File: config.mk
export PLATFORM = asap7
export DESIGN_NAME = spi_master_ram_if
export DESIGN_NICKNAME = d
export VERILOG_FILES = /design/src/rtl/spi_master_ram_if.sv
export SDC_FILE = /design/constraint.sdc
export NUM_CORES = 1
export LEC_CHECK = 0
export BUFFER_PORTS_ARGS = -buffer_cell BUFx2_ASAP7_75t_R
export CORE_MARGIN = 1
export CORE_UTILIZATION = 45
export CORNER = TC
export CTS_CLUSTER_DIAMETER = 50
export DETAILED_ROUTE_END_ITERATION = 10
export GPL_ROUTABILITY_DRIVEN = 0
export GPL_TIMING_DRIVEN = 0
export PLACE_DENSITY = 0.79
export SETUP_SLACK_MARGIN = 2.0
export SLEW_MARGIN = 20
export SYNTH_ARGS = -nofsm -noshare
export SYNTH_HDL_FRONTEND = slang
export SYNTH_SLANG_ARGS = --single-unit
File: constraint.sdc
# times in ps, capacitances in fF
create_clock -name clk -period 240 [get_ports clk]
set_input_delay 48 -clock clk [delete_from_list [all_inputs] [get_ports clk]]
set_output_delay 48 -clock clk [all_outputs]
set_load 1 [all_outputs]
File: src/rtl/spi_master_ram_if.sv
// ---------------------------------------------------------------------------
// spi_master_ram_if
//
// Single-clock SPI master that feeds 10-bit command frames to the slave side
// of the SPI-to-RAM link and, for read-data commands, collects the byte that
// the slave returns on MISO. Everything runs on the system clock (no SCLK).
//
// Frame layout (cmd_data): [DATA_SIZE+1:DATA_SIZE] command
//   00 write address, 01 write data, 10 read address, 11 read data
//   [DATA_SIZE-1:0] address or data payload.
//
// Ports:
//   clk        system clock, rising edge
//   rst_n      asynchronous active-low reset
//   cmd_valid  host presents a frame on cmd_data
//   cmd_ready  high only while idle; accept on cmd_valid && cmd_ready
//   cmd_data   frame to send
//   SS_n       slave select, active low
//   MOSI       serial data to slave, MSB first
//   MISO       serial data from slave, MSB first
//   rd_data    last captured read byte (held until the next read completes)
//   rd_valid   one-cycle strobe marking a fresh rd_data
//   busy       high whenever a frame is in progress (any state but IDLE)
// ---------------------------------------------------------------------------
module spi_master_ram_if #(
  parameter int DATA_SIZE = 8,
  parameter int RD_WAIT   = 2,
  parameter int GAP       = 1
) (
  input  logic                 clk,
  input  logic                 rst_n,
  input  logic                 cmd_valid,
  output logic                 cmd_ready,
  input  logic [DATA_SIZE+1:0] cmd_data,
  output logic                 SS_n,
  output logic                 MOSI,
  input  logic                 MISO,
  output logic [DATA_SIZE-1:0] rd_data,
  output logic                 rd_valid,
  output logic                 busy
);

  localparam int FRAME_W = DATA_SIZE + 2;

  // One shared counter serves SHIFT, WAIT, CAPTURE and STOP, so it must hold
  // the longest of those phases. The frame is always the longest phase of
  // SHIFT/CAPTURE, leaving RD_WAIT and GAP as the other candidates.
  localparam int CNT_MAX_A = (FRAME_W > RD_WAIT) ? FRAME_W : RD_WAIT;
  localparam int CNT_MAX   = (CNT_MAX_A > GAP) ? CNT_MAX_A : GAP;
  localparam int CNT_W     = $clog2(CNT_MAX);

  // Terminal compares use "length minus one" because the counter starts at
  // zero on entry to each phase.
  localparam logic [CNT_W-1:0] SHIFT_LAST = CNT_W'(FRAME_W - 1);
  localparam logic [CNT_W-1:0] WAIT_LAST  = CNT_W'(RD_WAIT - 1);
  localparam logic [CNT_W-1:0] CAP_LAST   = CNT_W'(DATA_SIZE - 1);
  localparam logic [CNT_W-1:0] GAP_LAST   = CNT_W'(GAP - 1);

  typedef enum logic [2:0] {
    IDLE    = 3'd0,
    START   = 3'd1,
    SHIFT   = 3'd2,
    WAIT    = 3'd3,
    CAPTURE = 3'd4,
    STOP    = 3'd5
  } state_t;

  state_t               state;
  logic [CNT_W-1:0]     cnt;
  logic [FRAME_W-1:0]   shreg;
  logic                 is_rd;

  // Whole controller in one registered block. The shift register is reused:
  // it empties itself while the frame goes out on MOSI (zeros shift in), so
  // by the time CAPTURE starts it is clean and collects MISO from the LSB.
  // The command type is kept separately because it has left the shift
  // register by the end of SHIFT, which is where the WAIT/STOP choice is made.
  always_ff @(posedge clk or negedge rst_n) begin
    if (!rst_n) begin
      state     <= IDLE;
      cnt       <= '0;
      shreg     <= '0;
      is_rd     <= 1'b0;
      SS_n      <= 1'b1;
      MOSI      <= 1'b0;
      rd_data   <= '0;
      rd_valid  <= 1'b0;
      cmd_ready <= 1'b1;
      busy      <= 1'b0;
    end else begin
      rd_valid <= 1'b0;
      case (state)
        IDLE: begin
          SS_n      <= 1'b1;
          MOSI      <= 1'b0;
          cmd_ready <= 1'b1;
          busy      <= 1'b0;
          if (cmd_valid && cmd_ready) begin
            shreg     <= cmd_data;
            is_rd     <= &cmd_data[FRAME_W-1 -: 2];
            state     <= START;
            SS_n      <= 1'b0;
            cmd_ready <= 1'b0;
            busy      <= 1'b1;
            cnt       <= '0;
          end
        end

        // Slave sees SS_n low with MOSI idle for one cycle before bit 9.
        START: begin
          state <= SHIFT;
          MOSI  <= shreg[FRAME_W-1];
          shreg <= {shreg[FRAME_W-2:0], 1'b0};
          cnt   <= '0;
        end

        // MOSI is launched one edge ahead, so the bit on the wire while the
        // counter reads n is frame bit (FRAME_W-1-n).
        SHIFT: begin
          if (cnt == SHIFT_LAST) begin
            MOSI <= 1'b0;
            cnt  <= '0;
            if (is_rd) begin
              state <= WAIT;
            end else begin
              state <= STOP;
              SS_n  <= 1'b1;
            end
          end else begin
            MOSI  <= shreg[FRAME_W-1];
            shreg <= {shreg[FRAME_W-2:0], 1'b0};
            cnt   <= cnt + 1'b1;
          end
        end

        // Turnaround so the slave can fetch the RAM byte.
        WAIT: begin
          if (cnt == WAIT_LAST) begin
            state <= CAPTURE;
            cnt   <= '0;
          end else begin
            cnt <= cnt + 1'b1;
          end
        end

        // The last sample is folded straight into rd_data so the byte and its
        // strobe appear together on the cycle SS_n goes back high.
        CAPTURE: begin
          shreg <= {shreg[FRAME_W-2:0], MISO};
          if (cnt == CAP_LAST) begin
            rd_data  <= {shreg[DATA_SIZE-2:0], MISO};
            rd_valid <= 1'b1;
            state    <= STOP;
            SS_n     <= 1'b1;
            cnt      <= '0;
          end else begin
            cnt <= cnt + 1'b1;
          end
        end

        // Deselect time before the next frame; not ready until back in IDLE.
        STOP: begin
          if (cnt == GAP_LAST) begin
            state     <= IDLE;
            cmd_ready <= 1'b1;
            busy      <= 1'b0;
            cnt       <= '0;
          end else begin
            cnt <= cnt + 1'b1;
          end
        end

        default: begin
          state     <= IDLE;
          SS_n      <= 1'b1;
          MOSI      <= 1'b0;
          cmd_ready <= 1'b1;
          busy      <= 1'b0;
          cnt       <= '0;
        end
      endcase
    end
  end

endmodule
==> flow_metrics.py, run 1 <==
metrics = {
    "yosys": {
        "syn-cell-area_sq_um": 26.8,
        "ys_warn_count": 1,
        "ys_ff_latch": 31,
        "syn_inst": 203,
        "synth_seq_area_share_pct": 43.8,
        "yosysUniqueCellTypes": 30,
        "avgSynthCellArea_sq_um": 0.132,
    },
    "cells_and_area": {
        "layout.cells.most_common": "AO21x1",
        "antenna_cells": 0,
        "area_growth_pct": 33.8,
        "drive_above_1_share_pct": 44.5,
        "nNetsFinal": 305,
        "final_cell_mix": "AO21x1 (32), DFFASRHQNx1 (31), TIEHIx1 (31), BUFx2 (31), INVx1 (30)",
        "stdcell_area_sq_um": 35.9,
    },
    "global_routing": {
        "grt_max_degree": 32,
        "grt_overflow": 0,
        "track_usage_pct": 7.21,
        "grt_pass1_wl_microns": 891,
        "grt_pass1_vias": 2024,
    },
    "detailed_routing": {
        "topRoutingLayerUsed": "M5",
        "vias": 2171,
        "dr_wl_m4_microns": 56,
        "wl_m2_microns": 195,
        "wl_microns": 550,
        "drc_errors": 0,
        "first_iter_violations": 51,
        "post_drt_wl_per_cell_microns": 1.58,
        "wl_m3_microns": 275,
        "drt-pass1-iter-count": 3,
        "via_per_inst": 6.24,
        "detail-route-antenna-nets": 0,
    },
    "die": {
        "coreArea_sq_um": 58.0,
        "fp.dieArea_sq_um": 94.5,
        "die_y_microns": 9.72,
        "ios": 27,
        "rows": 28,
        "start_util_pct": 46.3,
        "die_x_microns": 9.72,
    },
    "setup_path": {
        "cp_max_fo": 6,
        "worstPathArrival_ps": 293,
        "reg2regPathDepth": 6,
        "cp_slowest_stage_delay_ps": 78,
        "cp-end-kind": "register",
        "crit_chain": "OR3x1 > OR2x2 > OR3x2 > INVx5 > BUFx6f > OA21x2",
        "critPathLaunchType": "register",
        "critPathKind": "reg2reg",
        "cp_slowest_cell": "DFFASRHQNx1",
        "worst_r2r_endpoint": "rd_data[1]$_DFFE_PN0P_",
        "r2r_start": "cnt[1]$_DFFE_PN0P_",
        "rrSetupSlack_ps": -17,
        "critPathRequiredTime_ps": 276,
    },
    "power": {
        "power.density_nw_per_um2": 30200,
        "ir_drop_v": 0.00748,
        "leakagePower_nw": 29.6,
        "power_mw": 1.08,
    },
    "outcome": {
        "status": "complete, but fails checks",
        "violations": "setup timing",
    },
    "clock_tree": {
        "path_clk_slew_ps": 32,
        "clk_path_buf_depth": 2,
        "cts_buffers": 5,
        "cts.htree.levels": 2,
        "clk_latency_ps": 52,
        "cts.sinks": 31,
        "cts_tree": "done",
        "hold_buffers": 0,
        "root_buffer": "BUFx2",
    },
    "timing": {
        "holdWs_ps": 12.2,
        "finalMaxSlewViolations": 0,
        "finalClockSkew_ps": 4.96,
        "hold_viol": 0,
        "fin_ws_ps": -17.0,
        "setup_tns_ps": -289,
        "fmax_mhz": 3890,
        "rsz0062_at_grt": "true",
        "finalCriticalPeriod_ps": 257,
        "setup_viol": 24,
        "tightest_slew_ps": 144,
        "period_share_pct": 107,
        "relSlewSlack_pct": 55.0,
    },
    "job": {
        "maxCapViolCount": 0,
    },
    "place": {
        "io_buffers": 26,
        "placed_area_sq_um": 31.7,
        "dp_hpwl_microns": 364,
    },
    "hold_path": {
        "holdCritPathClass": "in2async",
    },
}
==> kinds of logic (layout without fill, tap and decap cells) <==
logic type | count (synthesis) | after routing | synth area share, %
AND/OR/NAND/NOR | 48 | 49 | 16.5
other | 1 | 31 | 0.163
AO/OA/AOI/OAI | 75 | 75 | 27.5
XOR/XNOR | 4 | 4 | 2.45
flip-flops | 31 | 31 | 43.8
buffers and inverters | 44 | 102 | 9.57
==> worst max path at each step <==
stage	slack (ps)	to	cells after the start	start
floorplan	-9	rd_data[1]$_DFFE_PN0P_	7	cnt[0]$_DFFE_PN0P_
global placement	-23	shreg[7]$_DFFE_PN0P_	5	cnt[1]$_DFFE_PN0P_
detailed placement	-27	shreg[7]$_DFFE_PN0P_	5	cnt[1]$_DFFE_PN0P_
CTS	-14	rd_data[3]$_DFFE_PN0P_	7	cnt[0]$_DFFE_PN0P_
global route	-21	rd_data[1]$_DFFE_PN0P_	6	cnt[1]$_DFFE_PN0P_
finish	-17	rd_data[1]$_DFFE_PN0P_	6	cnt[1]$_DFFE_PN0P_
==> layout make-up <==
cell class	instances	area, sq um
repair buffers	50	4.23
multi-input cells	128	13.0
fillers	323	22.1
tie cells	31	1.36
flip-flops and latches	31	11.8
clock inverters	1	0.0729
plain buffers	10	1.46
clock buffers	7	0.744
inverters	34	1.59
well taps	56	1.63
==> metrics by stage <==
step | cells | worst slack (ps) | utilization [%]
after floorplan | 233 | -9.34 | -
after global placement | 315 | -22.9 | 54.7
after detailed placement | 315 | -26.5 | 54.7
after CTS | 343 | -14.2 | 60.8
after global routing | 348 | -20.7 | 61.9
final | 348 | -17.0 | 61.9
==> timing repair <==
item | CTS | global route
setup endpoints to repair | 27 | 29
gates resized for setup | 19 | 7
pin swaps | 16 | 6
cloned | 3 | 1
setup buffers | 17 | 5
==> registers in the layout, summed over array words and instances, names as in the netlist <==
register,cells
busy,1
MOSI,1
is_rd,1
rd_valid,1
rd_data,8
cnt,4
shreg,10
state,3
cmd_ready,1
SS_n,1
==> synthesized netlist by cell type <==
cell type / instances / area [sq um]
BUFx3: 2 / 0.175
NAND2x1: 15 / 1.31
INVx1: 33 / 1.44
BUFx12f: 1 / 0.262
AND4x1: 2 / 0.204
XNOR2x1: 1 / 0.175
OR4x2: 3 / 0.350
XNOR2x2: 1 / 0.160
OR3x2: 1 / 0.102
OR3x1: 5 / 0.437
TIEHIx1: 1 / 0.0437
BUFx6f: 1 / 0.146
BUFx2: 6 / 0.437
NOR2x1: 3 / 0.262
DFFASRHQNx1: 31 / 11.8
OA211x2: 4 / 0.467
AND2x2: 5 / 0.437
OA21x2: 29 / 2.96
AND3x1: 9 / 0.787
AOI211x1: 1 / 0.175
AO21x1: 34 / 2.97
NAND2x2: 1 / 0.146
INVx5: 1 / 0.102
AND5x1: 1 / 0.117
AO32x1: 2 / 0.233
XOR2x2: 2 / 0.321
OR2x2: 3 / 0.262
AO21x2: 1 / 0.102
AOI21x1: 2 / 0.233
OAI21x1: 2 / 0.233
==> report_power, final <==
group	switching [mW]	internal, mW	leakage (nW)	total [mW]
Clock	0.0545	0.0541	0.964	0.109
Combinational	0.327	0.390	23.5	0.718
Sequential	0.0371	0.221	5.13	0.258
==> routing by layer <==
metal / global-route usage [%] / up-vias
M3: 14.1 / 157
M5: 3.12 / 0
M1: - / 819
M4: 1.64 / 26
M2: 16.3 / 1169
M6: 0 / 0
M7: 0 / -
==> critical path, delay by kind of cell, from the launching register on <==
| kind | cells | cell delay (ps) |
|---|---|---|
| AOI/OAI and AO/OA | 1 | 21 |
| and+or+nand+nor | 3 | 105 |
| buffers and inverters | 2 | 36 |
| DFF | 1 | 78 |
No activity file was read; power rests on OpenSTA's default activity.
==> run 2: changes to the inputs <==
--- a/config.mk
+++ b/config.mk
@@ -5,10 +5,11 @@
 export SDC_FILE = /design/constraint.sdc
 export NUM_CORES = 1
 export LEC_CHECK = 0
-export BUFFER_PORTS_ARGS = -buffer_cell BUFx2_ASAP7_75t_R
+export BUFFER_PORTS_ARGS = -buffer_cell BUFx3_ASAP7_75t_R
 export CORE_MARGIN = 1
 export CORE_UTILIZATION = 45
 export CORNER = TC
+export CTS_BUF_LIST = BUFx8_ASAP7_75t_R
 export CTS_CLUSTER_DIAMETER = 50
 export DETAILED_ROUTE_END_ITERATION = 10
 export GPL_ROUTABILITY_DRIVEN = 0
==> flow_metrics.py, run 2 (synthesized netlist as in run 1, its figures left out) <==
metrics = {
    "global_routing": {
        "grt_pass1_vias": 1977,
        "track_usage_pct": 7.24,
        "grt_pass1_wl_microns": 889,
        "grt_overflow": 0,
        "grt_max_degree": 32,
    },
    "cells_and_area": {
        "stdcell_area_sq_um": 36.1,
        "largest_registers": "shreg (10), rd_data (8), cnt (4)",
        "regMostFlops": "shreg",
        "nNetsFinal": 299,
        "area_growth_pct": 34.5,
        "fillerInstances": 310,
        "antenna_cells": 0,
        "final_cell_mix": "BUFx3 (41), AO21x1 (32), DFFASRHQNx1 (31), TIEHIx1 (31), INVx1 (31)",
        "largest_reg_flops": 10,
        "layout.cells.most_common": "BUFx3",
        "drive_above_1_share_pct": 42.7,
    },
    "clock_tree": {
        "cts_tree": "done",
        "cts.sinks": 31,
        "hold_buffers": 0,
        "clk_path_buf_depth": 2,
        "cts_buffers": 5,
        "clk_latency_ps": 47,
        "root_buffer": "BUFx8",
        "path_clk_slew_ps": 14,
        "cts.htree.levels": 2,
    },
    "place": {
        "place_worst_setup_slack_ps": -23.0,
        "io_buffers": 26,
        "dp_hpwl_microns": 360,
        "placed_area_sq_um": 32.1,
    },
    "die": {
        "ios": 27,
        "die_y_microns": 9.72,
        "start_util_pct": 46.3,
        "fp.dieArea_sq_um": 94.5,
        "coreArea_sq_um": 58.0,
        "rows": 28,
        "die_x_microns": 9.72,
    },
    "timing": {
        "finalClockSkew_ps": 1.97,
        "finalMaxSlewViolations": 0,
        "finalCriticalPeriod_ps": 253,
        "rsz0062_at_grt": "true",
        "relSlewSlack_pct": 68.4,
        "period_share_pct": 106,
        "setup_viol": 23,
        "fin_ws_ps": -13.3,
        "fmax_mhz": 3950,
        "tightest_slew_ps": 101,
        "hold_viol": 0,
    },
    "setup_path": {
        "cp_slowest_stage_delay_ps": 60,
        "cp_slowest_cell": "DFFASRHQNx1",
        "worstPathArrival_ps": 284,
        "cp_max_fo": 10,
        "cp-end-kind": "register",
        "r2r_start": "cnt[0]$_DFFE_PN0P_",
        "critPathKind": "reg2reg",
        "reg2regPathDepth": 7,
        "rrSetupSlack_ps": -13,
        "worst_r2r_endpoint": "rd_data[3]$_DFFE_PN0P_",
        "critPathLaunchType": "register",
        "critPathRequiredTime_ps": 270,
        "crit_chain": "BUFx6f > OR3x1 > OR2x2 > OR3x2 > INVx5 > BUFx12f > OA21x2",
    },
    "detailed_routing": {
        "detail-route-antenna-nets": 0,
        "post_drt_wl_per_cell_microns": 1.57,
        "first_iter_violations": 63,
        "vias": 2137,
        "drt-pass1-iter-count": 4,
        "wl_microns": 536,
        "drc_errors": 0,
        "via_per_inst": 6.25,
    },
    "hold_path": {
        "holdCritPathClass": "in2async",
    },
    "power": {
        "power.density_nw_per_um2": 30800,
        "leakagePower_nw": 30.3,
        "ir_drop_v": 0.00670,
    },
    "job": {
        "maxCapViolCount": 0,
    },
    "outcome": {
        "status": "complete, but fails checks",
        "violations": "setup timing",
    },
}
-- run 2: critical path: cells and delay by family (launching register included) --
kind	cells	cell delay (ps)
buffers and inverters	3	56
AOI/OAI and AO/OA	1	21
DFF	1	60
and+or+nand+nor	3	97
-- run 2: layout make-up --
class | count | area [sq um] | area share [%]
Buffer | 10 | 1.39 | 3.84
Clock buffer | 6 | 1.05 | 2.91
Clock inverter | 2 | 0.131 | 0.364
Inverter | 34 | 1.57 | 4.37
Multi-Input combinational cell | 128 | 13.0 | 36.2
Sequential cell | 31 | 11.8 | 32.6
Tap cell | 56 | 1.63 | 4.53
Tie cell | 31 | 1.36 | 3.76
Timing Repair Buffer | 44 | 4.14 | 11.5
-- run 2: how the worst max path moves through the flow --
stage / start / end / slack (ps)
2_1_floorplan: cnt[0]$_DFFE_PN0P_ / rd_data[1]$_DFFE_PN0P_ / -9
6_report: cnt[0]$_DFFE_PN0P_ / rd_data[3]$_DFFE_PN0P_ / -13
3_3_place_gp: cnt[1]$_DFFE_PN0P_ / shreg[7]$_DFFE_PN0P_ / -23
5_1_grt: cnt[0]$_DFFE_PN0P_ / rd_data[4]$_DFFE_PN0P_ / -18
4_1_cts: cnt[2]$_DFFE_PN0P_ / cnt[3]$_DFFE_PN0P_ / -10
3_5_place_dp: cnt[1]$_DFFE_PN0P_ / shreg[9]$_DFFE_PN0P_ / -23
-- run 2: repair_timing --
| item | CTS | global route |
|---|---|---|
| setup endpoints to repair | 26 | 25 |
| pin swaps | 8 | 1 |
| setup buffers | 14 | 1 |
| resized for setup | 21 | 1 |
| gates cloned | 4 | 0 |
-- run 2: per-layer routing --
metal / part of all wire [%] / global-route usage [%] / vias to the layer above / routed length [microns]
M1: - / - / 808 / -
M2: 36 / 15.7 / 1167 / 192
M3: 50 / 14.3 / 137 / 266
M4: 9.9 / 2.11 / 25 / 53
M5: 4.3 / 3.17 / 0 / 23
M6: 0 / 0 / 0 / 0
M7: 0 / 0 / - / 0
-- run 2: power breakdown --
part	switching (mW)	total (mW)	internal [mW]
Clock	0.0569	0.144	0.0872
Combinational	0.327	0.712	0.385
Sequential	0.0335	0.256	0.223
Total	0.417	1.11	0.695
-- run 2: through the flow --
| step | cells | hold slack (ps) | utilization [%] | power, mW | TNS, ps |
|---|---|---|---|---|---|
| 2_1_floorplan | 233 | 21.3 | - | 0.771 | -76.8 |
| 3_3_place_gp | 315 | 63.9 | 55.4 | 0.848 | -413 |
| 3_5_place_dp | 315 | 64.9 | 55.4 | 0.854 | -441 |
| 4_1_cts | 341 | 13.2 | 61.9 | 1.11 | -132 |
| 5_1_grt | 342 | 13.0 | 62.2 | 1.15 | -326 |
| 6_report | 342 | 9.97 | 62.2 | 1.11 | -229 |
==> run 3: changes to the inputs <==
--- a/config.mk
+++ b/config.mk
@@ -14,6 +14,7 @@
 export DETAILED_ROUTE_END_ITERATION = 10
 export GPL_ROUTABILITY_DRIVEN = 0
 export GPL_TIMING_DRIVEN = 0
+export MAX_ROUTING_LAYER = M5
 export PLACE_DENSITY = 0.79
 export SETUP_SLACK_MARGIN = 2.0
 export SLEW_MARGIN = 20
==> flow_metrics.py, run 3 (synthesized netlist as in run 1, its figures left out) <==
metrics = {
    "outcome": {
        "status": "complete, but fails checks",
        "violations": "setup timing",
    },
    "power": {
        "p_sw_mw": 0.417,
        "ir_drop_v": 0.00670,
        "clkPwrFrac_pct": 13.0,
        "leakagePower_nw": 30.3,
        "power.density_nw_per_um2": 30800,
        "seq_power_share_pct": 23.1,
        "power_mw": 1.11,
        "internal-power_mw": 0.695,
        "p_comb_share_pct": 64.0,
        "p_sw_share_pct": 37.5,
    },
    "clock_tree": {
        "clk_latency_ps": 47,
        "hold_buffers": 0,
        "cts_buffers": 5,
        "path_clk_slew_ps": 14,
        "cts.htree.levels": 2,
        "cts.sinks": 31,
        "clk_path_buf_depth": 2,
        "root_buffer": "BUFx8",
        "cts_tree": "done",
    },
    "cells_and_area": {
        "final_cell_mix": "BUFx3 (41), AO21x1 (32), DFFASRHQNx1 (31), TIEHIx1 (31), INVx1 (31)",
        "nNetsFinal": 299,
        "largest_reg_flops": 10,
        "antenna_cells": 0,
        "layout.cells.most_common": "BUFx3",
        "drive_above_1_share_pct": 42.7,
        "regMostFlops": "shreg",
        "largest_registers": "shreg (10), rd_data (8), cnt (4)",
        "area_growth_pct": 34.5,
        "final_core_util_pct": 62.2,
    },
    "detailed_routing": {
        "drc_errors": 0,
        "wl_microns": 533,
        "first_iter_violations": 64,
        "vias": 2106,
        "via_per_inst": 6.16,
        "detail-route-antenna-nets": 0,
        "post_drt_wl_per_cell_microns": 1.56,
        "drt-pass1-iter-count": 4,
    },
    "timing": {
        "rsz0062_at_grt": "true",
        "relSlewSlack_pct": 68.9,
        "finalCriticalPeriod_ps": 253,
        "tightest_slew_ps": 99.5,
        "fmax_mhz": 3950,
        "fin_ws_ps": -13.1,
        "holdWs_ps": 9.89,
        "hold_viol": 0,
        "finalMaxSlewViolations": 0,
        "setup_viol": 23,
        "period_share_pct": 105,
        "setup_tns_ps": -224,
        "finalClockSkew_ps": 1.84,
    },
    "global_routing": {
        "grt_overflow": 0,
        "grt_pass1_vias": 1979,
        "use_m4_pct": 1.94,
        "track_usage_pct": 9.42,
        "grt_pass1_wl_microns": 889,
        "busiest_layer": "M2",
        "use_m2_pct": 15.9,
        "grt_max_degree": 32,
        "gr-usage-m3_pct": 14.3,
    },
    "setup_path": {
        "critPathLaunchType": "register",
        "rrSetupSlack_ps": -13,
        "critPathRequiredTime_ps": 270,
        "reg2regPathDepth": 7,
        "worst_r2r_endpoint": "rd_data[3]$_DFFE_PN0P_",
        "worstPathArrival_ps": 283,
        "cp-end-kind": "register",
        "cp_max_fo": 10,
        "r2r_start": "cnt[0]$_DFFE_PN0P_",
        "critPathKind": "reg2reg",
    },
    "die": {
        "start_util_pct": 46.3,
        "die_y_microns": 9.72,
        "die_x_microns": 9.72,
        "coreArea_sq_um": 58.0,
        "ios": 27,
        "fp.dieArea_sq_um": 94.5,
        "rows": 28,
    },
    "hold_path": {
        "holdCritPathClass": "in2async",
    },
    "place": {
        "place_worst_setup_slack_ps": -23.1,
        "dp_hpwl_microns": 360,
        "io_buffers": 26,
    },
    "job": {
        "maxCapViolCount": 0,
    },
}
[run 3: layout make-up]
class	count	area, sq um
buffer	10	1.39
clock buffer	6	1.05
clock inverter	2	0.131
fill	310	21.9
inverter	34	1.57
multi-input combinational	128	13.0
sequential	31	11.8
tap	56	1.63
tie	31	1.36
timing repair buffer	44	4.14
[run 3: timing repair]
item,CTS,global route
endpoints found under the setup margin,26,25
resized for setup,21,1
gates cloned,4,0
pin swaps,8,1
setup buffers,14,1
[run 3: how the worst max path moves through the flow]
| stage | from | end | slack (ps) | cells after the start |
|---|---|---|---|---|
| after global routing | cnt[0]$_DFFE_PN0P_ | rd_data[4]$_DFFE_PN0P_ | -18 | 7 |
| final | cnt[0]$_DFFE_PN0P_ | rd_data[3]$_DFFE_PN0P_ | -13 | 7 |
| after detailed placement | cnt[1]$_DFFE_PN0P_ | shreg[9]$_DFFE_PN0P_ | -23 | 5 |
| after CTS | cnt[0]$_DFFE_PN0P_ | rd_data[3]$_DFFE_PN0P_ | -10 | 7 |
| after floorplan | cnt[0]$_DFFE_PN0P_ | rd_data[1]$_DFFE_PN0P_ | -9 | 7 |
| after global placement | cnt[1]$_DFFE_PN0P_ | shreg[7]$_DFFE_PN0P_ | -23 | 5 |
[run 3: per-layer routing]
layer | up-vias | routed length (microns)
M7 | - | 0
M6 | 0 | 0
M5 | 0 | 23
M4 | 28 | 50
M3 | 133 | 264
M2 | 1137 | 195
M1 | 808 | -
[run 3: power by group through the flow]
stage               clock, mW  combinational, mW  sequential (mW)
floorplan                   0              0.510            0.262
global placement            0              0.584            0.265
detailed placement          0              0.587            0.266
CTS                     0.146              0.704            0.256
global route            0.150              0.739            0.260
finish                  0.144              0.711            0.256
[run 3: worst max-delay path, stage by stage (launching register included)]
cell	delay, ps
DFFASRHQNx1	60
BUFx6f	23
OR3x1	30
OR2x2	26
OR3x2	40
INVx5	14
BUFx12f	20
OA21x2	21
[run 3: stage by stage]
step	std cells	area (sq um)
2_1_floorplan	233	28.2
3_3_place_gp	315	32.1
3_5_place_dp	315	32.1
4_1_cts	341	35.9
5_1_grt	342	36.1
6_report	342	36.1
